Note: the PDK is modified. The flow below ran on ASAP7 with modified .lib files, in which the cells' delays, pin capacitances and power were randomly rescaled. The results are therefore not those of the original ASAP7. The other PDK files (.lef, .gds, wire RC) are unchanged.

$ cat config.mk
export PLATFORM = asap7
export DESIGN_NAME = ram_port_arbiter
export DESIGN_NICKNAME = d
export VERILOG_FILES = /design/src/rtl/ram_port_arbiter_pkg.sv /design/src/rtl/ram_port_arbiter_rr_arb2.sv /design/src/rtl/ram_port_arbiter.sv
export SDC_FILE = /design/constraint.sdc
export NUM_CORES = 1
export LEC_CHECK = 0
export ABC_AREA = 1
export BUFFER_PORTS_ARGS = -buffer_cell BUFx2_ASAP7_75t_R
export CAP_MARGIN = 25
export CORE_ASPECT_RATIO = 1.75
export CORE_MARGIN = 1.2
export CORE_UTILIZATION = 52
export CORNER = TC
export CTS_CLUSTER_DIAMETER = 15
export DETAILED_ROUTE_END_ITERATION = 7
export PLACE_DENSITY = 0.92
export SLEW_MARGIN = 20
export SYNTH_ARGS = -nofsm -noshare
export SYNTH_HDL_FRONTEND = slang
export SYNTH_SLANG_ARGS = --single-unit
export TC_NLDM_LIB_FILES = /design/modified/asap7sc7p5t_AO_RVT_TT_nldm_211120.lib /design/modified/asap7sc7p5t_INVBUF_RVT_TT_nldm_220122.lib /design/modified/asap7sc7p5t_OA_RVT_TT_nldm_211120.lib /design/modified/asap7sc7p5t_SIMPLE_RVT_TT_nldm_211120.lib /design/modified/asap7sc7p5t_SEQ_RVT_TT_nldm_220123.lib
$ cat constraint.sdc
# times in ps, capacitances in fF
create_clock -name clk -period 200 [get_ports clk]
set_clock_uncertainty 10 [all_clocks]
set_input_delay 20 -clock clk [delete_from_list [all_inputs] [get_ports clk]]
set_output_delay 20 -clock clk [all_outputs]
set_load 5 [all_outputs]
$ cat src/rtl/ram_port_arbiter_pkg.sv
// Shared definitions for the two-requester single-port RAM arbiter.
package ram_port_arbiter_pkg;

  localparam int DEF_ADDR_W = 4;
  localparam int DEF_DATA_W = 8;

  typedef enum logic [1:0] {
    ST_IDLE   = 2'd0,
    ST_ACCESS = 2'd1,
    ST_RESP   = 2'd2
  } state_t;

endpackage

$ cat src/rtl/ram_port_arbiter_rr_arb2.sv
// Two-way round-robin winner select; i_ptr names the requester that wins a tie.
module rr_arb2 (
  input  logic [1:0] i_req,
  input  logic       i_ptr,
  output logic [1:0] o_grant
);

  always_comb begin
    o_grant = i_req;
    if (i_req == 2'b11) o_grant = i_ptr ? 2'b10 : 2'b01;
  end

endmodule

$ cat src/rtl/ram_port_arbiter.sv
// Arbitrates two requesters onto one external single-port RAM (IDLE/ACCESS/RESP).
// Optional per-requester ack counters gcnt0/gcnt1 under macro RAM_ARB_STATS_EN.
module ram_port_arbiter
  import ram_port_arbiter_pkg::*;
#(
  parameter int ADDR_W = DEF_ADDR_W,
  parameter int DATA_W = DEF_DATA_W
) (
  input  logic              clk,
  input  logic              rst,
  input  logic [1:0]        req,
  input  logic [1:0]        we,
  input  logic [ADDR_W-1:0] addr0,
  input  logic [ADDR_W-1:0] addr1,
  input  logic [DATA_W-1:0] wdata0,
  input  logic [DATA_W-1:0] wdata1,
  output logic [1:0]        ack,
  output logic [DATA_W-1:0] rdata,
  output logic              ram_en,
  output logic              ram_we,
  output logic [ADDR_W-1:0] ram_addr,
  output logic [DATA_W-1:0] ram_din,
  input  logic [DATA_W-1:0] ram_dout
`ifdef RAM_ARB_STATS_EN
  ,
  output logic [7:0]        gcnt0,
  output logic [7:0]        gcnt1
`endif
);

  state_t            r_state, w_next;
  logic              r_ptr;
  logic              r_win;
  logic [1:0]        r_ack;
  logic [DATA_W-1:0] r_rdata;
  logic              r_ram_en, r_ram_we;
  logic [ADDR_W-1:0] r_ram_addr;
  logic [DATA_W-1:0] r_ram_din;
  logic [1:0]        w_grant;
  logic              w_win;

  rr_arb2 u_rr (
    .i_req   (req),
    .i_ptr   (r_ptr),
    .o_grant (w_grant)
  );

  assign w_win = w_grant[1];

  always_ff @(posedge clk or posedge rst) begin
    if (rst) r_state <= ST_IDLE;
    else     r_state <= w_next;
  end

  always_comb begin
    w_next = r_state;
    case (r_state)
      ST_IDLE:   if (|req) w_next = ST_ACCESS;
      ST_ACCESS: w_next = ST_RESP;
      ST_RESP:   w_next = ST_IDLE;
      default:   w_next = ST_IDLE;
    endcase
  end

  // Payload is latched only in IDLE, so requesters may drop req once granted.
  always_ff @(posedge clk or posedge rst) begin
    if (rst) begin
      r_ptr      <= 1'b0;
      r_win      <= 1'b0;
      r_ack      <= '0;
      r_rdata    <= '0;
      r_ram_en   <= 1'b0;
      r_ram_we   <= 1'b0;
      r_ram_addr <= '0;
      r_ram_din  <= '0;
    end else begin
      r_ack <= '0;
      case (r_state)
        ST_IDLE: begin
          if (|req) begin
            r_win      <= w_win;
            r_ptr      <= ~w_win;
            r_ram_en   <= 1'b1;
            r_ram_we   <= we[w_win];
            r_ram_addr <= w_win ? addr1 : addr0;
            r_ram_din  <= w_win ? wdata1 : wdata0;
          end
        end
        ST_ACCESS: begin
          if (!r_ram_we) r_rdata <= ram_dout;
          r_ram_en <= 1'b0;
          r_ram_we <= 1'b0;
          r_ack    <= r_win ? 2'b10 : 2'b01;
        end
        default: ;
      endcase
    end
  end

  assign ack      = r_ack;
  assign rdata    = r_rdata;
  assign ram_en   = r_ram_en;
  assign ram_we   = r_ram_we;
  assign ram_addr = r_ram_addr;
  assign ram_din  = r_ram_din;

`ifdef RAM_ARB_STATS_EN
  logic [7:0] r_gcnt0, r_gcnt1;

  always_ff @(posedge clk or posedge rst) begin
    if (rst) begin
      r_gcnt0 <= '0;
      r_gcnt1 <= '0;
    end else if (r_state == ST_ACCESS) begin
      if (r_win) r_gcnt1 <= r_gcnt1 + 8'd1;
      else       r_gcnt0 <= r_gcnt0 + 8'd1;
    end
  end

  assign gcnt0 = r_gcnt0;
  assign gcnt1 = r_gcnt1;
`endif

endmodule

$ cat asap7_excerpts/config.mk
# Excerpt of asap7/config.mk
# The design's config.mk overrides what is set with ?=.
export DONT_USE_CELLS          = *x1p*_ASAP7* *xp*_ASAP7*
export DONT_USE_CELLS          += SDF* ICG*
export MIN_ROUTING_LAYER       ?= M2
export MIN_CLK_ROUTING_LAYER   ?= M4
export MAX_ROUTING_LAYER       ?= M7
$ cat asap7_excerpts/tech.lef
# Excerpt of asap7/lef/asap7_tech_1x_201209.lef
LAYER M1
  TYPE ROUTING ;
  DIRECTION VERTICAL ;
  PITCH 0.036 ;
  WIDTH 0.018 ;
END M1
LAYER M2
  TYPE ROUTING ;
  DIRECTION HORIZONTAL ;
  WIDTH 0.018 ;
  PITCH 0.045 0.036 ;
END M2
LAYER M3
  TYPE ROUTING ;
  DIRECTION VERTICAL ;
  PITCH 0.036 ;
  WIDTH 0.018 ;
END M3
LAYER M4
  TYPE ROUTING ;
  DIRECTION HORIZONTAL ;
  PITCH 0.048 ;
  WIDTH 0.024 ;
END M4
LAYER M5
  TYPE ROUTING ;
  DIRECTION VERTICAL ;
  PITCH 0.048 ;
  WIDTH 0.024 ;
END M5
LAYER M6
  TYPE ROUTING ;
  DIRECTION HORIZONTAL ;
  PITCH 0.064 ;
  WIDTH 0.032 ;
END M6
LAYER M7
  TYPE ROUTING ;
  DIRECTION VERTICAL ;
  PITCH 0.064 ;
  WIDTH 0.032 ;
  TYPE ROUTING ;
  DIRECTION VERTICAL ;
END M7
# Excerpt of asap7/lef/asap7sc7p5t_28_R_1x_220121a.lef
SITE asap7sc7p5t
  CLASS CORE ;
  SIZE 0.054 BY 0.270 ;
END asap7sc7p5t
$ cat asap7_excerpts/setRC.tcl
# Excerpt of asap7/setRC.tcl
# kohm/um and fF/um, for estimates until the routed wires are extracted.
set_layer_rc -layer M2 -resistance 4.62311E-02 -capacitance 1.84542E-01
set_layer_rc -layer M3 -resistance 3.63251E-02 -capacitance 1.53955E-01
set_layer_rc -layer M4 -resistance 2.03083E-02 -capacitance 1.89434E-01
set_layer_rc -layer M5 -resistance 1.93005E-02 -capacitance 1.71593E-01
set_layer_rc -layer M6 -resistance 1.18619E-02 -capacitance 1.76146E-01
set_layer_rc -layer M7 -resistance 1.25311E-02 -capacitance 1.47030E-01
set_wire_rc -signal -resistance 3.23151E-02 -capacitance 1.73323E-01
set_wire_rc -clock -resistance 5.13971E-02 -capacitance 1.44549E-01
$ cat asap7_excerpts/modified/cells.lib
/* modified .lib (not the original values) */
/* Excerpt of the modified library that the flow read. It holds, for a selection of cell families,
   the type with the most total area after synthesis of run 1. Some cells of the worst setup path
   after synthesis of run 1 are included. Some of that path's arcs have their delay table, with only
   the index points near the path's slews and loads. Of an arc's conditions, only those that set its
   delay on the path are kept. Further tables are examples, with their first few index points only.
   Units and nominal conditions, the same in each file, are given once. Everything else is left out.
   */
/* /design/modified/asap7sc7p5t_INVBUF_RVT_TT_nldm_220122.lib (modified) */
library (asap7sc7p5t_INVBUF_RVT_TT_nldm_211120) {
  delay_model : table_lookup;
  capacitive_load_unit (1,ff);
  leakage_power_unit : "1pW";
  time_unit : "1ps";
  voltage_unit : "1V";
  input_threshold_pct_fall : 50;
  input_threshold_pct_rise : 50;
  nom_voltage : 0.7;
  output_threshold_pct_fall : 50;
  output_threshold_pct_rise : 50;
  slew_lower_threshold_pct_fall : 10;
  slew_lower_threshold_pct_rise : 10;
  slew_upper_threshold_pct_fall : 90;
  slew_upper_threshold_pct_rise : 90;
  lu_table_template (delay_template_7x7_x1) {
    variable_1 : input_net_transition;
    variable_2 : total_output_net_capacitance;
  }
  cell (BUFx6f_ASAP7_75t_R) {
    area : 0.1458;
    leakage_power () {
      value : 450.199;
    }
    pin (Y) {
      direction : output;
      function : "A";
      timing () {
        related_pin : "A";
        timing_sense : positive_unate;
        timing_type : combinational;
        cell_fall (delay_template_7x7_x1) {
          index_1 ("10, 20");
          index_2 ("2.88, 5.76, 11.52");
          values ( \
            "15.5635, 17.5439, 20.8592", \
            "18.7092, 20.6614, 23.9771" \
          );
        }
      }
    }
    pin (A) {
      direction : input;
      capacitance : 1.22693;
    }
  }
  cell (INVx1_ASAP7_75t_R) {
    area : 0.04374;
    leakage_power () {
      value : 55.7631;
    }
    pin (Y) {
      direction : output;
      function : "!A";
      timing () {
        related_pin : "A";
        timing_sense : negative_unate;
        timing_type : combinational;
        cell_rise (delay_template_7x7_x1) {
          index_1 ("5, 10, 20, 40");
          index_2 ("1.44, 2.88, 5.76");
          values ( \
            "10.0381, 15.887, 27.5151", \
            "11.8482, 17.6592, 29.3128", \
            "15.574, 21.5879, 33.1067", \
            "21.1126, 28.8008, 40.7611" \
          );
        }
      }
    }
    pin (A) {
      direction : input;
      capacitance : 0.495942;
    }
  }
}
/* /design/modified/asap7sc7p5t_OA_RVT_TT_nldm_211120.lib (modified) */
library (asap7sc7p5t_OA_RVT_TT_nldm_211120) {
  lu_table_template (delay_template_7x7_x1) {
    variable_1 : input_net_transition;
    variable_2 : total_output_net_capacitance;
  }
  cell (OAI21x1_ASAP7_75t_R) {
    area : 0.11664;
    leakage_power () {
      value : 180.71;
    }
    pin (Y) {
      direction : output;
      function : "(!A1 * !A2) + (!B)";
      timing () {
        related_pin : "B";
        timing_sense : negative_unate;
        timing_type : combinational;
        when : "(!A1 * A2)";
        cell_rise (delay_template_7x7_x1) {
          index_1 ("10, 20");
          index_2 ("0.72, 1.44, 2.88");
          values ( \
            "8.28676, 10.0557, 13.2339", \
            "10.9658, 13.3814, 17.3182" \
          );
        }
      }
    }
    pin (A1) {
      direction : input;
      capacitance : 0.990036;
    }
    pin (A2) {
      direction : input;
      capacitance : 0.847722;
    }
    pin (B) {
      direction : input;
      capacitance : 1.11311;
    }
  }
}
/* /design/modified/asap7sc7p5t_SIMPLE_RVT_TT_nldm_211120.lib (modified) */
library (asap7sc7p5t_SIMPLE_RVT_TT_nldm_211120) {
  lu_table_template (delay_template_7x7_x1) {
    variable_1 : input_net_transition;
    variable_2 : total_output_net_capacitance;
  }
  power_lut_template (power_template_7x7_x1) {
    variable_1 : input_transition_time;
    variable_2 : total_output_net_capacitance;
  }
  cell (AND2x2_ASAP7_75t_R) {
    area : 0.08748;
    leakage_power () {
      value : 142.297;
    }
    pin (Y) {
      direction : output;
      function : "(A * B)";
      timing () {
        related_pin : "A";
        timing_sense : positive_unate;
        timing_type : combinational;
        cell_rise (delay_template_7x7_x1) {
          index_1 ("5, 10, 20");
          index_2 ("1.44, 2.88, 5.76");
          values ( \
            "22.7611, 26.9582, 34.2503", \
            "24.1799, 28.3643, 35.6845", \
            "26.8839, 31.0612, 38.3627" \
          );
        }
      }
    }
    pin (A) {
      direction : input;
      capacitance : 0.44466;
    }
    pin (B) {
      direction : input;
      capacitance : 0.484216;
    }
  }
  cell (NAND2x1_ASAP7_75t_R) {
    area : 0.08748;
    leakage_power () {
      value : 92.1479;
    }
    pin (Y) {
      direction : output;
      function : "(!A) + (!B)";
      timing () {
        related_pin : "B";
        timing_sense : negative_unate;
        timing_type : combinational;
        cell_fall (delay_template_7x7_x1) {
          index_1 ("20, 40");
          index_2 ("0.72, 1.44");
          values ( \
            "7.96832, 10.2249", \
            "10.0649, 13.1814" \
          );
        }
      }
      internal_power () {
        related_pin : "B";
        rise_power (power_template_7x7_x1) {
          index_1 ("5, 10");
          index_2 ("0.72, 1.44, 2.88");
          values ( \
            "0.292781, 0.304428, 0.313861", \
            "0.281263, 0.290388, 0.300943" \
          );
        }
      }
    }
    pin (A) {
      direction : input;
      capacitance : 0.732735;
    }
    pin (B) {
      direction : input;
      capacitance : 0.732845;
    }
  }
  cell (NOR2x1_ASAP7_75t_R) {
    area : 0.08748;
    leakage_power () {
      value : 77.139;
    }
    pin (Y) {
      direction : output;
      function : "(!A * !B)";
      timing () {
        related_pin : "B";
        timing_sense : negative_unate;
        timing_type : combinational;
        cell_fall (delay_template_7x7_x1) {
          index_1 ("20, 40");
          index_2 ("0.72, 1.44, 2.88, 5.76");
          values ( \
            "7.47654, 9.49382, 12.7149, 18.7514", \
            "9.77811, 12.5276, 16.7708, 23.292" \
          );
        }
      }
      internal_power () {
        related_pin : "B";
        rise_power (power_template_7x7_x1) {
          index_1 ("5, 10");
          index_2 ("0.72, 1.44, 2.88");
          values ( \
            "0.232643, 0.237202, 0.240478", \
            "0.225267, 0.232283, 0.234229" \
          );
        }
      }
    }
    pin (A) {
      direction : input;
      capacitance : 1.02139;
    }
    pin (B) {
      direction : input;
      capacitance : 1.03752;
    }
  }
  cell (TIEHIx1_ASAP7_75t_R) {
    area : 0.04374;
    leakage_power () {
      value : 1.19249;
    }
    pin (H) {
      direction : output;
      function : "1";
    }
  }
}
/* /design/modified/asap7sc7p5t_SEQ_RVT_TT_nldm_220123.lib (modified) */
library (asap7sc7p5t_SEQ_RVT_TT_nldm_220123) {
  lu_table_template (delay_template_7x7) {
    variable_1 : input_net_transition;
    variable_2 : total_output_net_capacitance;
  }
  power_lut_template (passive_power_template_7x1) {
    variable_1 : input_transition_time;
  }
  cell (DFFASRHQNx1_ASAP7_75t_R) {
    area : 0.37908;
    leakage_power () {
      value : 256.814;
    }
    pin (QN) {
      direction : output;
      function : "IQN";
      timing () {
        related_pin : "CLK";
        timing_sense : non_unate;
        timing_type : rising_edge;
        cell_fall (delay_template_7x7) {
          index_1 ("5, 10, 20");
          index_2 ("2.88, 5.76");
          values ( \
            "41.674, 50.0001", \
            "42.7461, 51.0722", \
            "44.8298, 53.1574" \
          );
        }
      }
    }
    pin (CLK) {
      direction : input;
      capacitance : 0.333287;
      internal_power () {
        when : "(!D * !RESETN * !SETN * !QN)";
        rise_power (passive_power_template_7x1) {
          index_1 ("5, 10");
          values ( \
            "0.451254, 0.446343" \
          );
        }
      }
    }
    pin (D) {
      direction : input;
      capacitance : 0.404409;
    }
    pin (RESETN) {
      direction : input;
      capacitance : 0.532649;
    }
    pin (SETN) {
      direction : input;
      capacitance : 0.777204;
    }
    ff (IQN,IQNN) {
      clear : "!SETN";
      clocked_on : "CLK";
      next_state : "!D";
      preset : "!RESETN";
    }
  }
}
Results with the modified .lib:
# [The excerpt's cells in the synthesized netlist of run 1]
[synth_cells_by_type] cell="DFFASRHQNx1" n=28 area_um2=10.614
[synth_cells_by_type] cell="NAND2x1" n=30 area_um2=2.624
[synth_cells_by_type] cell="NOR2x1" n=26 area_um2=2.274
[synth_cells_by_type] cell="INVx1" n=49 area_um2=2.143
[synth_cells_by_type] cell="OAI21x1" n=10 area_um2=1.166
[synth_cells_by_type] cell="BUFx6f" n=3 area_um2=0.437
[synth_cells_by_type] cell="AND2x2" n=2 area_um2=0.175
[synth_cells_by_type] cell="TIEHIx1" n=1 area_um2=0.044
[synth_cells_by_type] cell="types not in the excerpt (9)" n=36 area_um2=5.409
[synth_cells_by_type] cell="all cells" n=185 area_um2=24.888

# [Slew, load and delay along the worst setup path after synthesis of run 1]
# OpenSTA, ideal clock, no wires.
[synth_launch] path_type="reg2reg" launch_clock_arrival_ps=0.0
[synth_arcs] cell="DFFASRHQNx1" pins="CLK->QN" edges="rise->fall" input_slew_ps=0.0 fanout=2 load_cap_fF=3.34 cell_delay_ps=41.9 out_arrival_ps=41.9
[synth_arcs] cell="NAND2x2" pins="A->Y" edges="fall->rise" input_slew_ps=25.5 fanout=5 load_cap_fF=4.58 cell_delay_ps=18.8 out_arrival_ps=60.7
[synth_arcs] cell="NOR2x1" pins="B->Y" edges="rise->fall" input_slew_ps=23.1 fanout=2 load_cap_fF=1.77 cell_delay_ps=10.7 out_arrival_ps=71.5
[synth_arcs] cell="BUFx6f" pins="A->Y" edges="fall->fall" input_slew_ps=11.5 fanout=10 load_cap_fF=11.16 cell_delay_ps=21.1 out_arrival_ps=92.6
[synth_arcs] cell="INVx1" pins="A->Y" edges="fall->rise" input_slew_ps=15.3 fanout=3 load_cap_fF=2.45 cell_delay_ps=18.0 out_arrival_ps=110.6
[synth_arcs] cell="NAND2x1" pins="B->Y" edges="rise->fall" input_slew_ps=25.4 fanout=1 load_cap_fF=1.11 cell_delay_ps=9.9 out_arrival_ps=120.4
[synth_arcs] cell="OAI21x1" pins="B->Y" edges="fall->rise" input_slew_ps=11.4 fanout=1 load_cap_fF=0.40 cell_delay_ps=7.8 out_arrival_ps=128.3
[synth_capture] arrival_ps=128.3 t_required_ps=174.7 slack_ps=46.4

Results with the modified .lib:
==> results of run 1 <==
[cell type report]
class | count | area (sq um) | area share [%]
clock buffer | 4 | 0.3353 | 0.9485
tie | 28 | 1.225 | 3.464
multi-input combinational | 98 | 10.99 | 31.09
sequential | 28 | 10.61 | 30.02
tap | 66 | 1.925 | 5.443
timing repair buffer | 107 | 8.004 | 22.64
inverter | 51 | 2.260 | 6.392
[synthesized netlist by cell type, drive strengths merged]
master	count	share of area, %
INV	51	9.1
TIEHI	1	0.18
NOR3	12	7.7
NAND2	33	12
DFFASRHQN	28	43
NAND3	14	9.0
NOR2	27	9.7
AND2	2	0.70
OAI21	10	4.7
BUF	7	3.9
[critical path, cell delays in order (launching register included)]
cell and delay (ps):
DFFASRHQNx1 49, NAND2x2 16, NOR2x1 18, BUFx6f 30, NOR2x1 11, NOR2x1 8
NAND2x1 7, BUFx2 15
[metal layers]
metal	vias to the layer above	share of wire [%]
M7	-	0
M6	0	0
M5	0	8.3
M4	36	7.5
M3	108	55
M2	958	29
M1	765	-
[cells by family (layout without fill, tap and decap cells)]
group	Yosys count	count (layout)	share of synthesized area, %
AND/OR/NAND/NOR	88	88	39.48
buffers and inverters	58	162	13.01
flip-flops	28	28	42.65
AO/OA/AOI/OAI	10	10	4.687
other	1	28	0.1757
[where the power goes]
group,internal [mW],total [mW],switching [mW]
combinational,0.368,0.761,0.393
clock,0.0448,0.0832,0.0384
sequential,0.470,0.518,0.0482
total,0.882,1.36,0.480
[flip-flops by register name, summed over array words and instances, names as in the netlist]
name      count
ram_din       8
r_win         1
rdata         8
r_state       2
ram_addr      4
ram_we        1
r_ptr         1
ack           2
ram_en        1
[cells in the final DEF (no fill, tap or decap), drive strengths merged]
cell,Yosys,routed
OAI21,10,10
NOR2,27,27
NAND2,33,33
DFFASRHQN,28,28
AND2,2,2
NAND3,14,14
INV,51,51
BUF,7,111
TIEHI,1,28
NOR3,12,12
[stage by stage]
stage          util [%]  worst slack, ps  instances
3_3_place_gp      69.51            46.52        338
3_5_place_dp      69.51            43.05        338
2_1_floorplan         -            46.38        212
6_report          76.55            21.63        382
5_1_grt           76.55            16.16        382
4_1_cts           75.92            24.78        378
[worst min-delay path by stage]
| stage | to | startpoint | slack, ps |
|---|---|---|---|
| floorplan | rdata[0]$_DFFE_PP0P_ | ram_dout[0] | 18 |
| global placement | r_ptr$_DFFE_PP0P_ | r_ptr$_DFFE_PP0P_ | 28 |
| detailed placement | r_ptr$_DFFE_PP0P_ | r_ptr$_DFFE_PP0P_ | 28 |
| CTS | rdata[3]$_DFFE_PP0P_ | ram_dout[3] | 0.05 |
| global route | rdata[0]$_DFFE_PP0P_ | ram_dout[0] | 0.1 |
| finish | rdata[0]$_DFFE_PP0P_ | ram_dout[0] | 2 |
[what timing repair did]
item | in CTS | in global routing
endpoints found under the hold margin | 49 | 4
hold buffers | 36 | 4
setup buffers | 0 | 0
==> impl_metrics.csv, run 1 <==
group,metric,value,unit
status,status,"finished, final reports clean",
cells_and_area,nFillCells,214,
critical_path,crit_path_start,"r_state[0]$_DFFE_PP0P_",
logic_synthesis,synth_area,24.89,sq um
timing,slew_headroom,80.77,%
floorplan,core-area,46.19,sq um
floorplan,std_cell_rows,33,
timing,grt_setup_unrepaired,"false",
power,p_per_area,38530,nW/um^2
clocking,cts.sinks,28,
timing,min_period,178.4,ps
route,first_pass_iters,2,
place,dpl.hpwl,387.3,um
route,wl_m3,278,um
critical_path,timing.rr.start,"r_state[0]$_DFFE_PP0P_",
timing,fmax,5606,MHz
logic_synthesis,synth.ff_latch_count,28,
cells_and_area,fin_nets,355,
critical_path,critPathRequiredTime,221,ps
critical_path,r2r-end,"ram_din[0]$_DFFE_PP0P_",
clocking,clk_path_buf_depth,2,
worst_hold_path,hp-class,"input pin to register",
global_route,grt_max_degree,29,
route,ant_nets,0,
critical_path,worst_setup_path_end_kind,"register",
clocking,cts_tree,"done",
global_route,use_m2,12.92,%
clocking,clk_pin_slew,32,ps
cells_and_area,diodes,0,
logic_synthesis,avgSynthCellArea,0.1345,sq um
timing,setup_viol,0,
critical_path,cp.arrival,200,ps
power,finalPower,1.362,mW
clocking,h-tree-depth,1,
critical_path,reg2reg_slack,22,ps
timing,hold_violations,0,
logic_synthesis,yosysSeqAreaShare,42.65,%
place,placed_area,32.11,sq um
power,power.leakage,21.68,nW
route,drtIter0Drc,27,
clocking,cts_buffers,3,
logic_synthesis,yosysUniqueCellTypes,17,
route,m4_length,38,um
timing,worst_pin_slew,61.55,ps
global_route,grt_usage,7.339,%
clocking,clock_latency,42,ps
logic_synthesis,syn_inst,185,
cells_and_area,final_layout_size_suffix_gt1_share,37.66,%
route,routed_wl,509,um
critical_path,crit_type,"register to register",
route,vias,1867,
worst_hold_path,min_path_cells,4,
route,via_per_inst,4.887,
logic_synthesis,yosys_warnings,1,
timing,final_max_slew_viol_count,0,
global_route,grt_pass1_wl,837,um
route,drcViolationCount,0,
global_route,grtUsagem3,16.32,%
clocking,cts-root-buf,"BUFx2",
global_route,gr-total-overflow,0,
critical_path,rr_worst_depth,7,
clocking,cts_resized,0,
floorplan,dieHeight,11.55,um
floorplan,die_area,88.12,sq um
global_route,grt_pass1_vias,1942,
global_route,use_m4,2.009,%
place,port_buffers,61,
critical_path,crit_fanout,20,
flow_run,cap_viol_max_count,0,
timing,timing.hold.ws,2.107,ps
timing,timing.final.crit_share,89.19,%
global_route,gr-max-usage-layer,"M3",
place,gp_congestion,0.4649,
power,peakVddDrop,20.09,mV
cells_and_area,design_area,35.36,sq um
floorplan,pin_count,62,
floorplan,die_x,7.629,um
cells_and_area,areaGrowthSynthToFinish,42.06,%
critical_path,crit_path_end,"ram_din[0]$_DFFE_PP0P_",
route,wl_per_cell,1.332,um
critical_path,critPathLaunchType,"register",
floorplan,initial_utilization,53.88,%
route,wl_m2,150,um
timing,setup_tns,0,ps
Power figures use the tool's default switching activity.
==> run 2, diff against run 1 <==
--- a/config.mk
+++ b/config.mk
@@ -15,8 +15,11 @@
 export CTS_CLUSTER_DIAMETER = 15
 export DETAILED_ROUTE_END_ITERATION = 7
 export PLACE_DENSITY = 0.92
+export REMOVE_ABC_BUFFERS = 1
 export SLEW_MARGIN = 20
 export SYNTH_ARGS = -nofsm -noshare
 export SYNTH_HDL_FRONTEND = slang
+export SYNTH_HIERARCHICAL = 1
+export SYNTH_MINIMUM_KEEP_SIZE = 0
 export SYNTH_SLANG_ARGS = --single-unit
 export TC_NLDM_LIB_FILES = /design/modified/asap7sc7p5t_AO_RVT_TT_nldm_211120.lib /design/modified/asap7sc7p5t_INVBUF_RVT_TT_nldm_220122.lib /design/modified/asap7sc7p5t_OA_RVT_TT_nldm_211120.lib /design/modified/asap7sc7p5t_SIMPLE_RVT_TT_nldm_211120.lib /design/modified/asap7sc7p5t_SEQ_RVT_TT_nldm_220123.lib
Results with the modified .lib:
==> run 2 against run 1 <==
  * Register-to-register slack improved by 5 ps
  * Sequential cell count is the same
  * Highest routed layer unchanged
  * Wire length decreased by 4.3%
  * Global-route usage fell by 0.65 points
  * Sequential power is essentially flat
  * Synthesized cell count increased by 2.2%
  * Clock power rose by 1%
==> impl_metrics.csv, run 2 <==
group,metric,value,unit
cells_and_area,seq_area,10.61,sq um
route,wl_per_cell,1.268,um
clocking,clk_pin_slew,35,ps
route,routed_wl,487,um
floorplan,pin_count,62,
global_route,gr-total-overflow,0,
clocking,cts_buffers,3,
route,drcViolationCount,0,
route,ant_nets,0,
place,dpl.hpwl,355.4,um
route,m4_length,50,um
place,place_ws,30.26,ps
place,port_buffers,61,
route,first_pass_iters,3,
timing,timing.final.crit_share,93.52,%
cells_and_area,nFillCells,225,
clocking,clk_path_buf_depth,2,
critical_path,critPathRequiredTime,170,ps
cells_and_area,layout_common_cells,"BUFx2, INVx1, NAND2x1",
timing,setup_slack,12.96,ps
timing,setup_tns,0,ps
cells_and_area,multi_input_area,11.87,sq um
clocking,cts.sinks,28,
timing,final_max_slew_viol_count,0,
critical_path,worst_setup_path_end_kind,"primary output",
logic_synthesis,syn_inst,189,
power,power.leakage,22.90,nW
route,wl_m2,130,um
cells_and_area,fin_nets,357,
floorplan,initial_utilization,54.92,%
route,vias,1854,
timing,slew_headroom,80.99,%
cells_and_area,areaGrowthSynthToFinish,39.65,%
global_route,grt_pass1_vias,1938,
cells_and_area,diodes,0,
power,p_per_area,37290,nW/um^2
clocking,cts-root-buf,"BUFx2",
floorplan,die_area,90.07,sq um
logic_synthesis,yosys_warnings,33,
route,wl_m3,272,um
power,peakVddDrop,15.56,mV
route,drtIter0Drc,29,
timing,grt_setup_unrepaired,"false",
cells_and_area,final_common_cell,"BUFx2",
clocking,h-tree-depth,1,
global_route,grt_usage,6.690,%
critical_path,crit_type,"register to primary output",
timing,hold_violations,0,
cells_and_area,final_layout_size_suffix_gt1_share,43.08,%
timing,worst_pin_slew,60.84,ps
critical_path,cp.arrival,157,ps
clocking,cts_tree,"done",
global_route,grt_pass1_wl,794,um
status,status,"finished, final reports clean",
timing,setup_viol,0,
place,gp_congestion,0.4737,
floorplan,dieHeight,11.69,um
timing,min_period,187.0,ps
floorplan,core-area,46.67,sq um
global_route,grt_max_degree,29,
logic_synthesis,avgSynthCellArea,0.1356,sq um
worst_hold_path,hp-class,"input pin to register",
critical_path,crit_fanout,10,
flow_run,cap_viol_max_count,0,
floorplan,die_x,7.707,um
timing,fmax,5347,MHz
cells_and_area,final_util,76.69,%
clocking,clock_latency,42,ps
route,via_per_inst,4.828,
floorplan,std_cell_rows,33,
critical_path,critPathLaunchType,"register",
logic_synthesis,synth_area,25.63,sq um
## run 2: worst max-delay path, stage by stage (launching register included)
cell and delay (ps):
DFFASRHQNx1 63, INVx1 22, BUFx2 28
## run 2: layout make-up
cell class / instances / area share [%]
Timing Repair Buffer: 104 / 21.30
Tap cell: 66 / 5.377
Multi-Input combinational cell: 108 / 33.16
Inverter: 46 / 6.151
Clock buffer: 4 / 0.9369
Tie cell: 28 / 3.422
Sequential cell: 28 / 29.65
## run 2: report_power, final
| group | switching [mW] | total [mW] | internal (mW) |
|---|---|---|---|
| Clock | 0.0396 | 0.0844 | 0.0448 |
| Combinational | 0.410 | 0.732 | 0.322 |
| Sequential | 0.0383 | 0.519 | 0.480 |
| Total | 0.488 | 1.33 | 0.847 |
## run 2: worst paths after layout
kind                                          from                     end  slack (ps)  cells past startpoint
worst max-delay path            ram_we$_DFFE_PP0P_                  ram_we          13                      2
worst min-delay path                   ram_dout[1]    rdata[1]$_DFFE_PP0P_           1                      4
min in group asynchronous                      rst    rdata[5]$_DFFE_PP0P_          10                      4
max in group asynchronous                      rst       r_ptr$_DFFE_PP0P_         149                      4
worst max register to register   r_ptr$_DFFE_PP0P_  ram_din[1]$_DFFE_PP0P_          27                      8
worst min register to register   r_ptr$_DFFE_PP0P_       r_ptr$_DFFE_PP0P_          27                      1
## run 2: routing by layer
metal | track usage, % | share of wire [%] | vias up
M1 | - | - | 766
M2 | 11.38 | 27 | 969
M3 | 15.17 | 56 | 89
M4 | 2.742 | 10 | 30
M5 | 3.000 | 7.0 | 0
M6 | 0 | 0 | 0
M7 | 0 | 0 | -
## run 2: timing repair
item / 4_1_cts / 5_1_grt
hold buffers: 37 / 3
setup buffers: 0 / 0
endpoints found under the setup margin: 0 / 5
resized for setup: 0 / 1
hold endpoints to repair: 41 / 3
## run 2: metrics by stage
stage	hold WS (ps)	cells	cell area, sq um	total power [mW]
2_1_floorplan	17.80	209	25.76	1.037
3_3_place_gp	26.81	339	32.40	1.218
3_5_place_dp	28.16	339	32.40	1.226
4_1_cts	0.2044	380	35.43	1.336
5_1_grt	0.06702	384	35.79	1.375
6_report	0.9663	384	35.79	1.335
==> run 3, diff against run 2 <==
--- a/config.mk
+++ b/config.mk
@@ -6,15 +6,15 @@
 export NUM_CORES = 1
 export LEC_CHECK = 0
 export ABC_AREA = 1
-export BUFFER_PORTS_ARGS = -buffer_cell BUFx2_ASAP7_75t_R
 export CAP_MARGIN = 25
 export CORE_ASPECT_RATIO = 1.75
 export CORE_MARGIN = 1.2
-export CORE_UTILIZATION = 52
+export CORE_UTILIZATION = 60
 export CORNER = TC
 export CTS_CLUSTER_DIAMETER = 15
 export DETAILED_ROUTE_END_ITERATION = 7
-export PLACE_DENSITY = 0.92
+export DONT_BUFFER_PORTS = 1
+export PLACE_DENSITY = 0.89
 export REMOVE_ABC_BUFFERS = 1
 export SLEW_MARGIN = 20
 export SYNTH_ARGS = -nofsm -noshare
Results with the modified .lib:
==> run 3 against run 2 <==
  * Register-to-register slack worse by 16 ps
  * Combinational power shrank 4.9%
  * Final cell count is 6.3% lower
  * Total power fell by 3.2%
  * Critical path type is now register to register
  * Critical endpoint is now ram_din[0]$_DFFE_PP0P_
  * Largest power group unchanged
==> impl_metrics.csv, run 3 (synthesized netlist as in run 2, its figures left out) <==
group,metric,value,unit
status,status,"finished, final reports clean",
route,routed_wl,528,um
timing,slew_headroom,71.08,%
place,dpl.hpwl,326.7,um
critical_path,critPathRequiredTime,224,ps
clocking,cts_buffers,3,
critical_path,worst_setup_path_end_kind,"register",
route,wl_m2,151,um
route,m4_length,70,um
global_route,grt_pass1_vias,1885,
critical_path,reg2reg_slack,11,ps
timing,final_max_slew_viol_count,0,
place,placed_area,27.92,sq um
cells_and_area,areaGrowthSynthToFinish,33.33,%
floorplan,dieHeight,11.05,um
route,wl_per_cell,1.467,um
global_route,grt_max_degree,29,
critical_path,crit_fanout,14,
cells_and_area,design_area,34.18,sq um
worst_hold_path,hp-class,"input pin to register",
cells_and_area,final_layout_size_suffix_gt1_share,38.93,%
timing,min_period,189.5,ps
route,drtIter0Drc,19,
route,via_per_inst,5.136,
clocking,cts_tree,"done",
clocking,cts_resized,0,
cells_and_area,fin_nets,337,
floorplan,std_cell_rows,31,
floorplan,core-area,40.68,sq um
timing,worst_pin_slew,92.55,ps
critical_path,crit_path_end,"ram_din[0]$_DFFE_PP0P_",
route,drcViolationCount,0,
floorplan,die_x,7.340,um
flow_run,cap_viol_max_count,0,
critical_path,r2r-end,"ram_din[0]$_DFFE_PP0P_",
floorplan,initial_utilization,63.01,%
critical_path,timing.rr.start,"r_ptr$_DFFE_PP0P_",
route,vias,1849,
place,gp_congestion,0.4989,
timing,hold_violations,0,
global_route,grt_usage,8.232,%
power,power.leakage,22.13,nW
critical_path,crit_path_start,"r_ptr$_DFFE_PP0P_",
global_route,gr-total-overflow,0,
route,first_pass_iters,2,
cells_and_area,nFillCells,153,
cells_and_area,final_common_cell,"BUFx2",
route,wl_m3,283,um
critical_path,crit_type,"register to register",
cells_and_area,final_util,84.01,%
critical_path,critPathLaunchType,"register",
clocking,clock_latency,42,ps
clocking,h-tree-depth,1,
clocking,postCtsSetupBuffers,0,
floorplan,pin_count,62,
cells_and_area,layout_common_cells,"BUFx2, INVx1, NAND2x1",
timing,grt_setup_unrepaired,"false",
cells_and_area,diodes,0,
power,peakVddDrop,19.37,mV
place,port_buffers,0,
critical_path,rr_worst_depth,7,
power,finalPower,1.292,mW
critical_path,cp.arrival,213,ps
timing,setup_tns,0,ps
clocking,clk_path_buf_depth,2,
floorplan,die_area,81.07,sq um
timing,timing.final.crit_share,94.75,%
timing,setup_viol,0,
route,ant_nets,0,
power,p_per_area,37800,nW/um^2
global_route,grt_pass1_wl,866,um
timing,fmax,5277,MHz
clocking,cts.sinks,28,
clocking,cts-root-buf,"BUFx2",
clocking,clk_pin_slew,33,ps
-- run 3: cell count changes in the layout (fill, tap and decap cells not counted), sizes merged --
cell / before / now
BUF: 108 / 88
-- run 3: metal layers --
| metal | track usage [%] | vias up | part of all wire, % |
|---|---|---|---|
| M1 | - | 726 | - |
| M2 | 15.60 | 980 | 29 |
| M3 | 17.57 | 120 | 54 |
| M4 | 4.376 | 23 | 13 |
| M5 | 2.533 | 0 | 4.2 |
| M6 | 0 | 0 | 0 |
| M7 | 0 | - | 0 |
-- run 3: where the power goes --
group          switching, mW  internal [mW]  leakage (nW)
clock                 0.0394         0.0448         0.394
combinational          0.416          0.280          17.4
sequential            0.0308          0.480          4.38
total                  0.486          0.806          22.1
-- run 3: area by class of cell --
| class | instances | area (sq um) | share of cell area (%) |
|---|---|---|---|
| multi-input cells | 108 | 11.81 | 34.56 |
| flip-flops and latches | 28 | 10.61 | 31.06 |
| repair buffers | 84 | 6.182 | 18.09 |
| inverters | 46 | 2.202 | 6.442 |
| well taps | 62 | 1.808 | 5.290 |
| tie cells | 28 | 1.225 | 3.584 |
| clock buffers | 4 | 0.3353 | 0.9812 |
-- run 3: worst min path at each step --
stage,startpoint,endpoint,slack [ps],cells past startpoint
final,req[0],r_ptr$_DFFE_PP0P_,5,4
after floorplan,ram_dout[0],rdata[0]$_DFFE_PP0P_,18,2
after global placement,ram_dout[3],rdata[3]$_DFFE_PP0P_,18,2
after global routing,req[0],r_ptr$_DFFE_PP0P_,3,4
after CTS,ram_dout[7],rdata[7]$_DFFE_PP0P_,0.08,4
after detailed placement,ram_dout[2],rdata[2]$_DFFE_PP0P_,18,2
-- run 3: stage by stage --
stage / instances / hold WS [ps] / setup slack (ps)
after detailed placement: 275 / 18.24 / 30.66
after CTS: 357 / 0.08128 / 6.111
after global placement: 275 / 18.07 / 35.28
after global routing: 360 / 3.185 / 6.524
final: 360 / 4.523 / 10.51
after floorplan: 209 / 17.80 / 43.09
-- run 3: timing repair --
item | CTS | global route
endpoints found under the hold margin | 52 | 2
hold buffers | 78 | 2
setup endpoints to repair | 0 | 4
-- run 3: critical path, cell delays in order (launching register included) --
cell	delay (ps)
DFFASRHQNx1	42
INVx1	11
NOR2x1	14
NOR2x1	39
OAI21x1	28
BUFx2	22
NOR2x1	6
NOR2x1	6
